**src/rtl/dsp48a1_pkg.sv**
```systemverilog
// dsp48a1_pkg: OPMODE field encodings, idle bubble and result record for the DSP48A1 sequencer
package dsp48a1_pkg;

    localparam logic [1:0] X_ZERO = 2'd0;
    localparam logic [1:0] X_M    = 2'd1;
    localparam logic [1:0] X_P    = 2'd2;
    localparam logic [1:0] X_DAB  = 2'd3;

    localparam logic [1:0] Z_ZERO = 2'd0;
    localparam logic [1:0] Z_PCIN = 2'd1;
    localparam logic [1:0] Z_P    = 2'd2;
    localparam logic [1:0] Z_C    = 2'd3;

    localparam int PREADD_EN = 4;
    localparam int CIN_SEL   = 5;
    localparam int PRESUB    = 6;
    localparam int POSTSUB   = 7;

    // X=0, Z=P, add, no carry: the accumulator keeps its value across idle cycles
    localparam logic [7:0] DEFAULT_IDLE_OPMODE = {4'b0000, Z_P, X_ZERO};

    localparam int RSP_TAG_W = 4;

    typedef enum logic {FLUSH, RUN} seq_state_t;

    typedef struct packed {
        logic [47:0]          p;
        logic                 carryout;
        logic [RSP_TAG_W-1:0] tag;
    } rsp_t;

endpackage

```
**src/rtl/dsp_rsp_fifo.sv**
```systemverilog
// dsp_rsp_fifo: in-order result FIFO with occupancy count; same-edge push/pop allowed when full
module dsp_rsp_fifo
    import dsp48a1_pkg::*;
#(
    parameter int DEPTH = 4
) (
    input  logic                   clk,
    input  logic                   rst_n,
    input  logic                   push,
    input  rsp_t                   din,
    input  logic                   pop,
    output rsp_t                   dout,
    output logic [$clog2(DEPTH):0] count
);

    localparam int AW = $clog2(DEPTH);
    localparam int CW = AW + 1;

    rsp_t          mem [DEPTH];
    logic [AW-1:0] wr_ptr;
    logic [AW-1:0] rd_ptr;
    logic          do_pop;

    assign do_pop = pop && count != '0;
    assign dout   = mem[rd_ptr];

    // Storage, pointers and count; a full FIFO may push only when it pops on the same edge
    always_ff @(posedge clk or negedge rst_n) begin
        if (!rst_n) begin
            for (int i = 0; i < DEPTH; i++) mem[i] <= '0;
            wr_ptr <= '0;
            rd_ptr <= '0;
            count  <= '0;
        end else begin
            if (push) begin
                mem[wr_ptr] <= din;
                wr_ptr      <= wr_ptr + 1'b1;
            end
            if (do_pop) rd_ptr <= rd_ptr + 1'b1;
            count <= count + CW'(push) - CW'(do_pop);
            assert (!(push && !do_pop && count == CW'(DEPTH)));
        end
    end

endmodule

```
**src/rtl/dsp48a1_op_sequencer.sv**
```systemverilog
// dsp48a1_op_sequencer: credit-admitted command issue and in-order result capture for a DSP48A1 slice
module dsp48a1_op_sequencer
    import dsp48a1_pkg::*;
#(
    parameter int         LATENCY     = 4,
    parameter int         FIFO_DEPTH  = 4,
    parameter int         TAG_W       = RSP_TAG_W,
    parameter logic [7:0] IDLE_OPMODE = DEFAULT_IDLE_OPMODE
) (
    input  logic             clk,
    input  logic             rst_n,
    input  logic             cmd_valid,
    output logic             cmd_ready,
    input  logic [7:0]       cmd_opmode,
    input  logic [17:0]      cmd_a,
    input  logic [17:0]      cmd_b,
    input  logic [17:0]      cmd_d,
    input  logic [47:0]      cmd_c,
    input  logic             cmd_carryin,
    input  logic [TAG_W-1:0] cmd_tag,
    output logic [17:0]      dsp_a,
    output logic [17:0]      dsp_b,
    output logic [17:0]      dsp_d,
    output logic [47:0]      dsp_c,
    output logic [7:0]       dsp_opmode,
    output logic             dsp_carryin,
    output logic             dsp_rst,
    input  logic [47:0]      dsp_p,
    input  logic             dsp_carryout,
    output logic             rsp_valid,
    input  logic             rsp_ready,
    output logic [47:0]      rsp_p,
    output logic             rsp_carryout,
    output logic [TAG_W-1:0] rsp_tag
);

    localparam int          CW      = $clog2(FIFO_DEPTH) + 1;
    localparam int          FW      = $clog2(LATENCY) + 1;
    localparam logic [CW:0] CREDITS = (CW + 1)'(FIFO_DEPTH);

    seq_state_t                    state;
    logic [FW-1:0]                 flush_cnt;
    logic [CW-1:0]                 inflight_cnt;
    logic [CW-1:0]                 fifo_cnt;
    logic [LATENCY-1:0]            vld_sr;
    logic [LATENCY-1:0][TAG_W-1:0] tag_sr;
    logic                          cap_vld;
    logic [TAG_W-1:0]              cap_tag;
    logic                          accept;
    logic                          pop;
    rsp_t                          push_data;
    rsp_t                          head;

    // Credits come from registered counts only, so a pop frees its slot one cycle later
    assign cmd_ready    = state == RUN && ({1'b0, inflight_cnt} + {1'b0, fifo_cnt}) < CREDITS;
    assign accept       = cmd_valid && cmd_ready;
    assign rsp_valid    = fifo_cnt != '0;
    assign pop          = rsp_valid && rsp_ready;
    assign push_data    = '{p: dsp_p, carryout: dsp_carryout, tag: RSP_TAG_W'(cap_tag)};
    assign rsp_p        = head.p;
    assign rsp_carryout = head.carryout;
    assign rsp_tag      = TAG_W'(head.tag);

    // Hold the slice in reset for LATENCY edges after release, then open for commands
    always_ff @(posedge clk or negedge rst_n) begin
        if (!rst_n) begin
            state     <= FLUSH;
            flush_cnt <= '0;
            dsp_rst   <= 1'b1;
        end else if (state == FLUSH) begin
            flush_cnt <= flush_cnt + 1'b1;
            if (flush_cnt == FW'(LATENCY - 1)) begin
                state   <= RUN;
                dsp_rst <= 1'b0;
            end
        end
    end

    // Present the accepted command to the slice, otherwise a P-preserving bubble
    always_ff @(posedge clk or negedge rst_n) begin
        if (!rst_n) begin
            dsp_a       <= '0;
            dsp_b       <= '0;
            dsp_d       <= '0;
            dsp_c       <= '0;
            dsp_opmode  <= IDLE_OPMODE;
            dsp_carryin <= 1'b0;
        end else begin
            dsp_a       <= accept ? cmd_a : '0;
            dsp_b       <= accept ? cmd_b : '0;
            dsp_d       <= accept ? cmd_d : '0;
            dsp_c       <= accept ? cmd_c : '0;
            dsp_opmode  <= accept ? cmd_opmode : IDLE_OPMODE;
            dsp_carryin <= accept && cmd_carryin;
        end
    end

    // Track each command through the slice pipeline; the capture stage lines up with valid P
    always_ff @(posedge clk or negedge rst_n) begin
        if (!rst_n) begin
            vld_sr  <= '0;
            tag_sr  <= '0;
            cap_vld <= 1'b0;
            cap_tag <= '0;
        end else begin
            vld_sr  <= {vld_sr[LATENCY-2:0], accept};
            tag_sr  <= {tag_sr[LATENCY-2:0], cmd_tag};
            cap_vld <= vld_sr[LATENCY-1];
            cap_tag <= tag_sr[LATENCY-1];
        end
    end

    // Commands issued but not yet written into the result FIFO
    always_ff @(posedge clk or negedge rst_n) begin
        if (!rst_n) inflight_cnt <= '0;
        else inflight_cnt <= inflight_cnt + CW'(accept) - CW'(cap_vld);
    end

    dsp_rsp_fifo #(.DEPTH(FIFO_DEPTH)) u_fifo (
        .clk   (clk),
        .rst_n (rst_n),
        .push  (cap_vld),
        .din   (push_data),
        .pop   (pop),
        .dout  (head),
        .count (fifo_cnt)
    );

endmodule

```
**config.mk**
```make
export PLATFORM = ihp-sg13g2
export DESIGN_NAME = dsp48a1_op_sequencer
export DESIGN_NICKNAME = d
export VERILOG_FILES = /design/src/rtl/dsp48a1_pkg.sv /design/src/rtl/dsp_rsp_fifo.sv /design/src/rtl/dsp48a1_op_sequencer.sv
export SDC_FILE = /design/constraint.sdc
export NUM_CORES = 1
export LEC_CHECK = 0
export BUFFER_PORTS_ARGS = -buffer_cell sg13g2_buf_2
export CORE_ASPECT_RATIO = 0.5
export CORE_MARGIN = 24
export CORE_UTILIZATION = 40
export DETAILED_ROUTE_END_ITERATION = 16
export GPL_ROUTABILITY_DRIVEN = 0
export HOLD_SLACK_MARGIN = 0.1
export PLACE_DENSITY_LB_ADDON = 0.05
export SETUP_SLACK_MARGIN = 0.3
export SYNTH_ARGS = -nofsm -noshare
export SYNTH_HDL_FRONTEND = slang
export SYNTH_HIERARCHICAL = 1
export SYNTH_SLANG_ARGS = --single-unit
```
**constraint.sdc**
```tcl
create_clock -name clk -period 1.34 [get_ports clk]
set_clock_uncertainty 0.2 [all_clocks]
set_input_delay 0.067 -clock clk [delete_from_list [all_inputs] [get_ports clk]]
set_output_delay 0.067 -clock clk [all_outputs]
set_load 0.005 [all_outputs]
```
Word-level counts from Yosys, hierarchy flattened
Cells that the tools add are included.
Widths: inputs -> output; s select.
- register bits after elaboration: 363
- bits of input ports: 168
- word-level logic and storage cells: 69
- add/sub/neg operators: 8
- magnitude comparators: 4
- equality and inequality tests: 1
- mux-type cells: 13
- bitwise operators: 3
- reductions and logical operators: 8
- operators by type and width (kind ; count):
    $bwmux 212 ; 1
    $mux 53 ; 3
    $bmux 53 s2 ; 1
    $demux 53 s2 ; 1
    $mux 18 ; 3
    $mux 48 ; 1
    $mux 8 ; 1
    $add 3x1->3 ; 2
    $ge 3x3->1 const B ; 2
    $logic_and 1x1->1 ; 6
    $not 2->3 ; 2
    $sub 3x1->3 ; 2
    $add 2x1->2 const B ; 2
    $add 3x3->4 ; 1
    $lt 4x3->1 const B ; 1
    $add 3x1->3 const B ; 1
    $eq 3x2->1 const B ; 1
    $lt 3x1->1 const B ; 1
    $reduce_bool 3->1 ; 1
    $mux 1 ; 2
    $reduce_and 2->1 ; 1
    $not 1->1 ; 1

Logic depth before layout (Yosys ltp)
Gate-level depths: netlist of run 1.
- word-level depth: 6
- depth in mapped cells: 6
- mapped depth without buffers: 5

Hierarchy
Netlist of run 1, hierarchy kept.
- by module, submodules not included (module ; times used ; cells each ; area an instance (µm²)):
    dsp_rsp_fifo ; 1 ; 552 ; 18142.2
    dsp48a1_op_sequencer ; 1 ; 307 ; 8573.0

Worst setup path before layout of run 1
Ideal clock, no wire load.
- path kind: register -> register
- start: register state
- end: register dsp_a[15]
- arrival time: 0.915 ns
- data required time: 1.024 ns
- slack: 0.109 ns
- cell stages (with the launch flop): 7
- buffers on the path: 2
- cell sequence: dfrbpq_1 nor2b_1 nand3_1 nor2_2 buf_2 buf_2 and2_1
- longest elaborated chain between the ends: 3
- RTL lines (item ; RTL line ; text):
    from (decl) ; dsp48a1_op_sequencer.sv:41 ; seq_state_t state;
    from (signal assigned) ; dsp48a1_op_sequencer.sv:67 ; state <= FLUSH;
    from (signal assigned) ; dsp48a1_op_sequencer.sv:73 ; state <= RUN;
    $logic_and 1x1->1 ; dsp48a1_op_sequencer.sv:55 ; assign cmd_ready = state == RUN && ({1'b0, inflight_cnt} + {1'b0, fifo_cnt}) < CREDITS;
    $logic_and 1x1->1 ; dsp48a1_op_sequencer.sv:56 ; assign accept = cmd_valid && cmd_ready;
    $mux 18 ; dsp48a1_op_sequencer.sv:89 ; dsp_a <= accept ? cmd_a : '0;
    to (signal assigned) ; dsp48a1_op_sequencer.sv:89 ;
    to (decl) ; dsp48a1_op_sequencer.sv:21 ; output logic [17:0] dsp_a,
Every way passes these cells.
A chain may end at the register's enable or synchronous reset.

Worst setup path in the final report of run 1
- start: register state
- end: register inflight_cnt[1]
- longest elaborated chain between the ends: 4
- RTL lines (item ; RTL line ; text):
    $logic_and 1x1->1 ; dsp48a1_op_sequencer.sv:55 ;
    $logic_and 1x1->1 ; dsp48a1_op_sequencer.sv:56 ;
    $add 3x1->3 ; dsp48a1_op_sequencer.sv:116 ; else inflight_cnt <= inflight_cnt + CW'(accept) - CW'(cap_vld);
    $sub 3x1->3 ; dsp48a1_op_sequencer.sv:116 ;
    to (signal assigned) ; dsp48a1_op_sequencer.sv:116 ;
    to (decl) ; dsp48a1_op_sequencer.sv:43 ; logic [CW-1:0] inflight_cnt;
Every way passes these cells.

==> impl_results.md, run 1 <==
* Instance count of the mapped netlist at 859
* Reg2reg setup slack at -0.12 ns
* Worst EP required at 1.28 ns
* Post-detailed-placement cell area at 30200 sq um
* Highest attainable clock frequency at 686 MHz
* Top cell type's share of synthesized area at 66.6%
* Placed instance count at 1310
* Static Leak at 1970 nW
* Mean area per synthesized cell at 31.1 sq um
* Arr. time, crit path at 1.40 ns
* Endpoint of the worst-slack reg-to-reg timing path: inflight_cnt[1]
* Clock tree from TritonCTS: built
* Peak supply drop at 11.0 mV
* Pwr dens at 713 nW/um^2
* N_taps at 0
* Post-placement setup slack at -0.0825 ns
* Total half-perimeter wirelength after legalization and detailed placement at 42.2 mm
* Status: finished, violations left
* Effective utilization at floorplan at 41.2%
* Global-route wire length before repair at 91.6 mm
* Crit Path Category: flop to flop
* Kind of end point of the critical path: flop
* Nets in the synthesized netlist at 1027
* Shortest period the worst path allows at 1.46 ns
* Buffers added on ports at 334
* Count of cells along the worst register-to-register path at 11
* Violations in the final reports: negative setup slack
* Register bit total from synthesis at 363
* Placement Rows at 47
* Vias per cell at 5.83
* Residual DRC count at 0
* Unrepaired setup endpoints after global routing: true
* DIE WIDTH at 413 um
* Largest net degree at the start of global routing at 9
* Clock edge transition at the registers on the reported setup and hold paths at 0.02 ns
* Number of global-route vias before repair at 11300
* Number of warnings reported in the yosys synthesis log at 4
* Die Height at 231 um
* Fraction of final layout cells with drive strength greater than 1 at 33.4%
* Relative max-transition margin at 88.2%
* Type of origin of the critical path: flop
* Dominant cell type by count on the critical path: sg13g2_buf_2
* Pwr Total at 29.6 mW
* Global route overflow at 0
* Slowest CP cell: sg13g2_dfrbpq_2
* Final Non-Filler Cells at 1725
* Max-fanout violation count at 0
* Setup Viol. Count Final at 34
* CP max FO at 3
* Overall routed net length at 62.7 mm
* Number of max-cap violations at 0
* Total clock sinks at 363
* Final clock period utilization by the worst path at 109%
* Worst skew pair latency at 0.28 ns
* Chain of cells forming the critical path: nor2b_2 > buf_1 > buf_2 > buf_2 > buf_2 > buf_2 > buf_2 > buf_2 > and3_1 > a22oi_1 > nand3b_1
* Share of the yosys chip area belonging to registers at 66.6%
* Most frequently used flop master after synthesis: sg13g2_dfrbpq_1
* Largest stage delay on the critical path at 0.19 ns
* Number of nets with antenna violations after routing at 0
* Number of antenna violations at the first check in global routing at 0
* Number of failing hold endpoints at the final stage at 0
* Worst min path class: flop to flop
* Initial DRT Pass Iterations at 4
* Number of CTS-inserted buffers at 55
* Area of all placed cells without fillers at 41500 sq um
* Synthesized area at 26700 sq um
* Crit path launch: state
* Maximum count of clock buffers along a single path at 3
* Number of slew-limit violations in the final report at 0
* Antenna fix cells at 0
* Source of the worst register-to-register timing path: state
* Number of inserted filler cells in the final layout at 2747
* Dominant cells by area after synthesis: sg13g2_dfrbpq_1, sg13g2_mux2_1, sg13g2_mux4_1
* Worst Setup Slack, final at -0.117 ns
* Number of primary I/O pins at 335
* H-Tree Level Count at 3
* Unique cell type count in the Yosys netlist at 31
* Number of DRC violations after detailed-routing iteration 0 at 430
* Area Growth Syn to Fin at 55.2%
* Die outline area at 95400 sq um
* Hold slack final at 0.0908 ns
* Root Buffer Master: sg13g2_buf_16
* Core Footprint at 64900 sq um
* Routed wirelength normalized by instance count at 36.3 um
* Total routing resource utilization after global routing at 8.30%
* Library cell occupying the most area in the post-synthesis netlist: sg13g2_dfrbpq_1
* Number of nets in the finished design at 1892
* Total via count in the routed design at 10000
* Capture point of the worst path: inflight_cnt[1]
* Worst Tran Pin Value at 0.295 ns
## stage by stage
stage	TNS [ns]	util [%]
CTS	-4.08	62.3
finish	-0.780	63.9
floorplan	0	-
detailed placement	-0.914	46.6
global placement	0	46.5
global route	-11.45	63.9
## sequential cells by signal (all words and copies together) (netlist names)
| name | count |
|---|---|
| flush_cnt | 3 |
| u_fifo/count | 3 |
| dsp_carryin | 1 |
| inflight_cnt | 3 |
| tag_sr | 16 |
| dsp_b | 18 |
| dsp_rst | 1 |
| dsp_opmode | 8 |
| dsp_d | 18 |
| cap_vld | 1 |
| vld_sr | 4 |
| u_fifo/mem | 212 |
| dsp_a | 18 |
| cap_tag | 4 |
| dsp_c | 48 |
| u_fifo/wr_ptr | 2 |
| u_fifo/rd_ptr | 2 |
| state | 1 |
## Yosys cell counts (all sizes together) (5+ instances only)
cell type,number
dfrbpq,363
mux2,214
and2,112
mux4,53
buf,50
nor2,7
xnor2,7
nand2b,6
nor2b,6
inv,5
nand2,5
nor3,5
## cells by family after synthesis
family	synth area share [%]
AOI/OAI and AO/OA	0.353
xor gates and xnor gates	0.489
buffers and inverters	5.07
DFF	66.6
muxes	22.1
and+or+nand+nor	5.43
## per-layer routing
layer   vias up  wire length [um]  global-route usage, %
Metal2     4822             36100                   21.5
Metal1     5132                 -                      -
Metal5        -                 0                      0
Metal4        0               919                  0.175
Metal3       95             25700                   12.4
## worst max-delay path, delay by kind of cell (launching register included)
kind	cells	cell delay (ns)
compound gates	1	0.09
flops	1	0.19
simple gates	3	0.37
buf+inv	7	0.48
## layout make-up
type,count,area [sq um],share of cell area (%)
multi-input cells,441,7620,18.4
flip-flops and latches,363,17800,42.9
clock buffers,58,2630,6.35
inverters,5,39.9,0.0963
repair buffers,858,13400,32.3
## worst min path at each step
stage,slack (ns),start,depth (start not counted),end
2_1_floorplan,-0.10,cmd_tag[0],0,tag_sr[0]
3_3_place_gp,-0.04,cmd_tag[1],1,tag_sr[1]
3_5_place_dp,-0.04,cmd_tag[2],1,tag_sr[2]
4_1_cts,-0.006,tag_sr[12],0,cap_tag[0]
5_1_grt,0.10,cmd_c[45],3,dsp_c[45]
6_report,0.09,flush_cnt[1],1,flush_cnt[1]
## where the power goes
group / internal, mW / total [mW] / switching (mW)
logic: 3.46 / 5.08 / 1.62
registers: 14.9 / 15.0 / 0.135
clock network: 6.29 / 9.50 / 3.21
## layout by cell type, fill, tap and decap left out, drive strengths merged, types with 6 or more instances in the layout
| cell | synthesis | layout |
|---|---|---|
| nor2b | 6 | 6 |
| nor2 | 7 | 7 |
| dlygate4sd3 | 0 | 303 |
| and2 | 112 | 112 |
| buf | 50 | 613 |
| dfrbpq | 363 | 363 |
| nand2b | 6 | 6 |
| mux2 | 214 | 214 |
| mux4 | 53 | 53 |
| xnor2 | 7 | 7 |
## what timing repair did
| action | in CTS | in global routing |
|---|---|---|
| resized for setup | 220 | 47 |
| pin swaps | 52 | 10 |
| setup buffers | 45 | 9 |
| gates cloned | 0 | 0 |
| hold endpoints to repair | 407 | 67 |
| hold buffers | 283 | 23 |
| setup endpoints to repair | 386 | 713 |
Power figures use the tool's default switching activity.
==> run 2, diff against run 1 <==
Settings changed: BUFFER_PORTS_ARGS -buffer_cell sg13g2_buf_2 to -buffer_cell sg13g2_buf_1, CTS_CLUSTER_SIZE from default to 4.
==> run 2 against run 1 <==
  * The flow finishes with violations (negative hold slack, max-fanout violations, negative setup slack)
  * Wire length increased by 2.6%
  * Total power increased by 23%
  * Utilization increased by 3.4 points
  * First-iteration DRC count increased by 18%
  * Sequential power about the same
  * Fmax increased by 7.0%
  * Die area unchanged
  * Worst setup slack improved by 0.096 ns
  * Count of clock-buffer cells in the layout increased by 64
==> impl_results.md, run 2 (synthesized netlist as in run 1, its figures left out) <==
* Largest stage delay on the critical path at 0.25 ns
* Number of CTS-inserted buffers at 108
* Antenna fix cells at 0
* Number of primary I/O pins at 335
* Maximum count of clock buffers along a single path at 3
* Routed wirelength normalized by instance count at 35.4 um
* Capture endpoint of the worst hold path: tag_sr[15]
* Buffers added on ports at 334
* Number of antenna violations at the first check in global routing at 0
* Crit Path Category: flop to output port
* Final Non-Filler Cells at 1814
* Vias per cell at 5.72
* Pwr dens at 831 nW/um^2
* Clock tree from TritonCTS: built
* Static Leak at 1900 nW
* Shortest period the worst path allows at 1.36 ns
* Kind of end point of the critical path: output port
* Pwr Total at 36.3 mW
* Status: finished, violations left
* Commonest cells after routing, fill and taps aside: sg13g2_buf_1, sg13g2_dfrbpq_1, sg13g2_dlygate4sd3_1
* Number of max-cap violations at 0
* Fraction of final layout cells with drive strength greater than 1 at 17.4%
* Worst min path class: flop to flop
* Peak supply drop at 19.0 mV
* Global route overflow at 0
* Relative contribution of the clock network to total power at 45.9%
* Final clock period utilization by the worst path at 102%
* Clock edge transition at the registers on the reported setup and hold paths at 0.02 ns
* Source of the worst register-to-register timing path: state
* Gate power share at 12.7%
* Worst Setup Slack, final at -0.0212 ns
* Chain of cells forming the critical path: buf_8 > buf_8 > mux4_1 > buf_2
* Crit path buf inv count at 3
* Relative max-transition margin at 90.2%
* Total via count in the routed design at 10400
* Setup total negative slack at -0.154 ns
* Number of DRC violations after detailed-routing iteration 0 at 509
* Largest net degree at the start of global routing at 17
* Max-fanout violation count at 1
* Core Footprint at 64900 sq um
* Worst Tran Pin Value at 0.245 ns
* Placement Rows at 47
* Largest register FFs at 212
* Setup Viol. Count Final at 17
* Number of slew-limit violations in the final report at 0
* Effective utilization at floorplan at 41.2%
* Worst EP required at 1.07 ns
* Number of nets with antenna violations after routing at 0
* Reg2reg setup slack at 0.01 ns
* Net Sw Power at 6.08 mW
* Area Growth Syn to Fin at 63.4%
* Residual DRC count at 0
* Total clock sinks at 363
* CP max FO at 7
* Hold Path Cell Cnt at 0
* Number of nets in the finished design at 1969
* Total half-perimeter wirelength after legalization and detailed placement at 41.8 mm
* Number of inserted filler cells in the final layout at 2573
* Area occupied by registers at 17800 sq um
* CP delay by family, top: buffers and inverters
* Violations in the final reports: negative hold slack, max-fanout violations, negative setup slack
* Initial DRT Pass Iterations at 4
* Worst skew pair latency at 0.32 ns
* Number of global-route vias before repair at 11700
* Die outline area at 95400 sq um
* Area of the multi-input gates at 7640 sq um
* Total stage count of the critical path at 4
* Type of origin of the critical path: flop
* Slowest CP cell: sg13g2_mux4_1
* Endpoint of the worst-slack reg-to-reg timing path: dsp_c[7]
* Startpoint of the tightest hold check path: tag_sr[11]
* Register bank with the most flops: u_fifo/mem
* Placed instance count at 1309
* H-Tree Level Count at 4
* Unrepaired setup endpoints after global routing: true
* P_int at 30.2 mW
* Arr. time, crit path at 1.09 ns
* Die Height at 231 um
* Hold slack final at -0.0102 ns
* Dominant cell type by count on the critical path: sg13g2_buf_8
* N_taps at 0
* Total routing resource utilization after global routing at 8.61%
* Overall routed net length at 64.3 mm
* Largest registers in the final layout: u_fifo/mem (212), dsp_c (48)
* Root Buffer Master: sg13g2_buf_16
* Number of failing hold endpoints at the final stage at 3
* DIE WIDTH at 413 um
* Highest attainable clock frequency at 735 MHz
* Part of the total power dissipated in sequential elements at 41.3%
* Most common cell after layout, fill and taps aside: sg13g2_buf_1
* Fraction of power spent switching nets at 16.8%
* Global-route wire length before repair at 94.4 mm
* Count of cells along the worst register-to-register path at 9
## run 2: cell count changes in the layout (fill, tap and decap cells not counted), sizes merged
cell         before  now
inv               5    6
buf             613  680
dlygate4sd3     303  324
## run 2: stage by stage
stage          area, sq um  setup slack [ns]  hold WS [ns]  util, %
6_report             43600           -0.0212       -0.0102     67.3
5_1_grt              43600            -0.122      -0.00647     67.3
4_1_cts              42400           -0.0844        -0.245     65.3
3_5_place_dp         29700          -0.00877       -0.0437     45.8
3_3_place_gp         29700           0.00121       -0.0332     45.8
2_1_floorplan        26900             0.176        -0.101        -
## run 2: layout make-up
class	instances	area share [%]
Multi-Input combinational cell	441	17.5
Sequential cell	363	40.8
Clock inverter	1	0.0125
Clock buffer	122	11.9
Timing Repair Buffer	882	29.7
Inverter	5	0.0915
## run 2: worst max-delay path by stage
stage                      from    endpoint
6_report       u_fifo/rd_ptr[0]  rsp_tag[1]
5_1_grt        u_fifo/rd_ptr[0]  rsp_tag[1]
4_1_cts        u_fifo/rd_ptr[0]  rsp_tag[1]
3_5_place_dp    inflight_cnt[0]   dsp_b[16]
3_3_place_gp    inflight_cnt[0]    dsp_d[5]
2_1_floorplan             state   dsp_a[15]
## run 2: per-layer routing
layer | routed length, um | GRT usage (%) | vias to the layer above | share of wire, %
Metal1 | - | - | 5313 | -
Metal3 | 26700 | 13.3 | 138 | 42
Metal2 | 36400 | 21.6 | 4920 | 57
Metal5 | 0 | 0 | - | 0
Metal4 | 1200 | 0.323 | 0 | 1.9
## run 2: power by group through the flow
| stage | combinational [mW] | clock [mW] | sequential [mW] |
|---|---|---|---|
| CTS | 4.52 | 16.7 | 15.0 |
| global route | 4.92 | 17.3 | 15.0 |
| finish | 4.62 | 16.7 | 15.0 |
| global placement | 3.75 | 0 | 15.1 |
| detailed placement | 3.75 | 0 | 15.1 |
| floorplan | 2.45 | 0 | 15.0 |
## run 2: timing repair
action	4_1_cts	5_1_grt
gates resized for setup	214	55
setup endpoints to repair	378	387
hold endpoints to repair	350	63
pin swaps	46	16
setup buffers	39	19
hold buffers	295	29
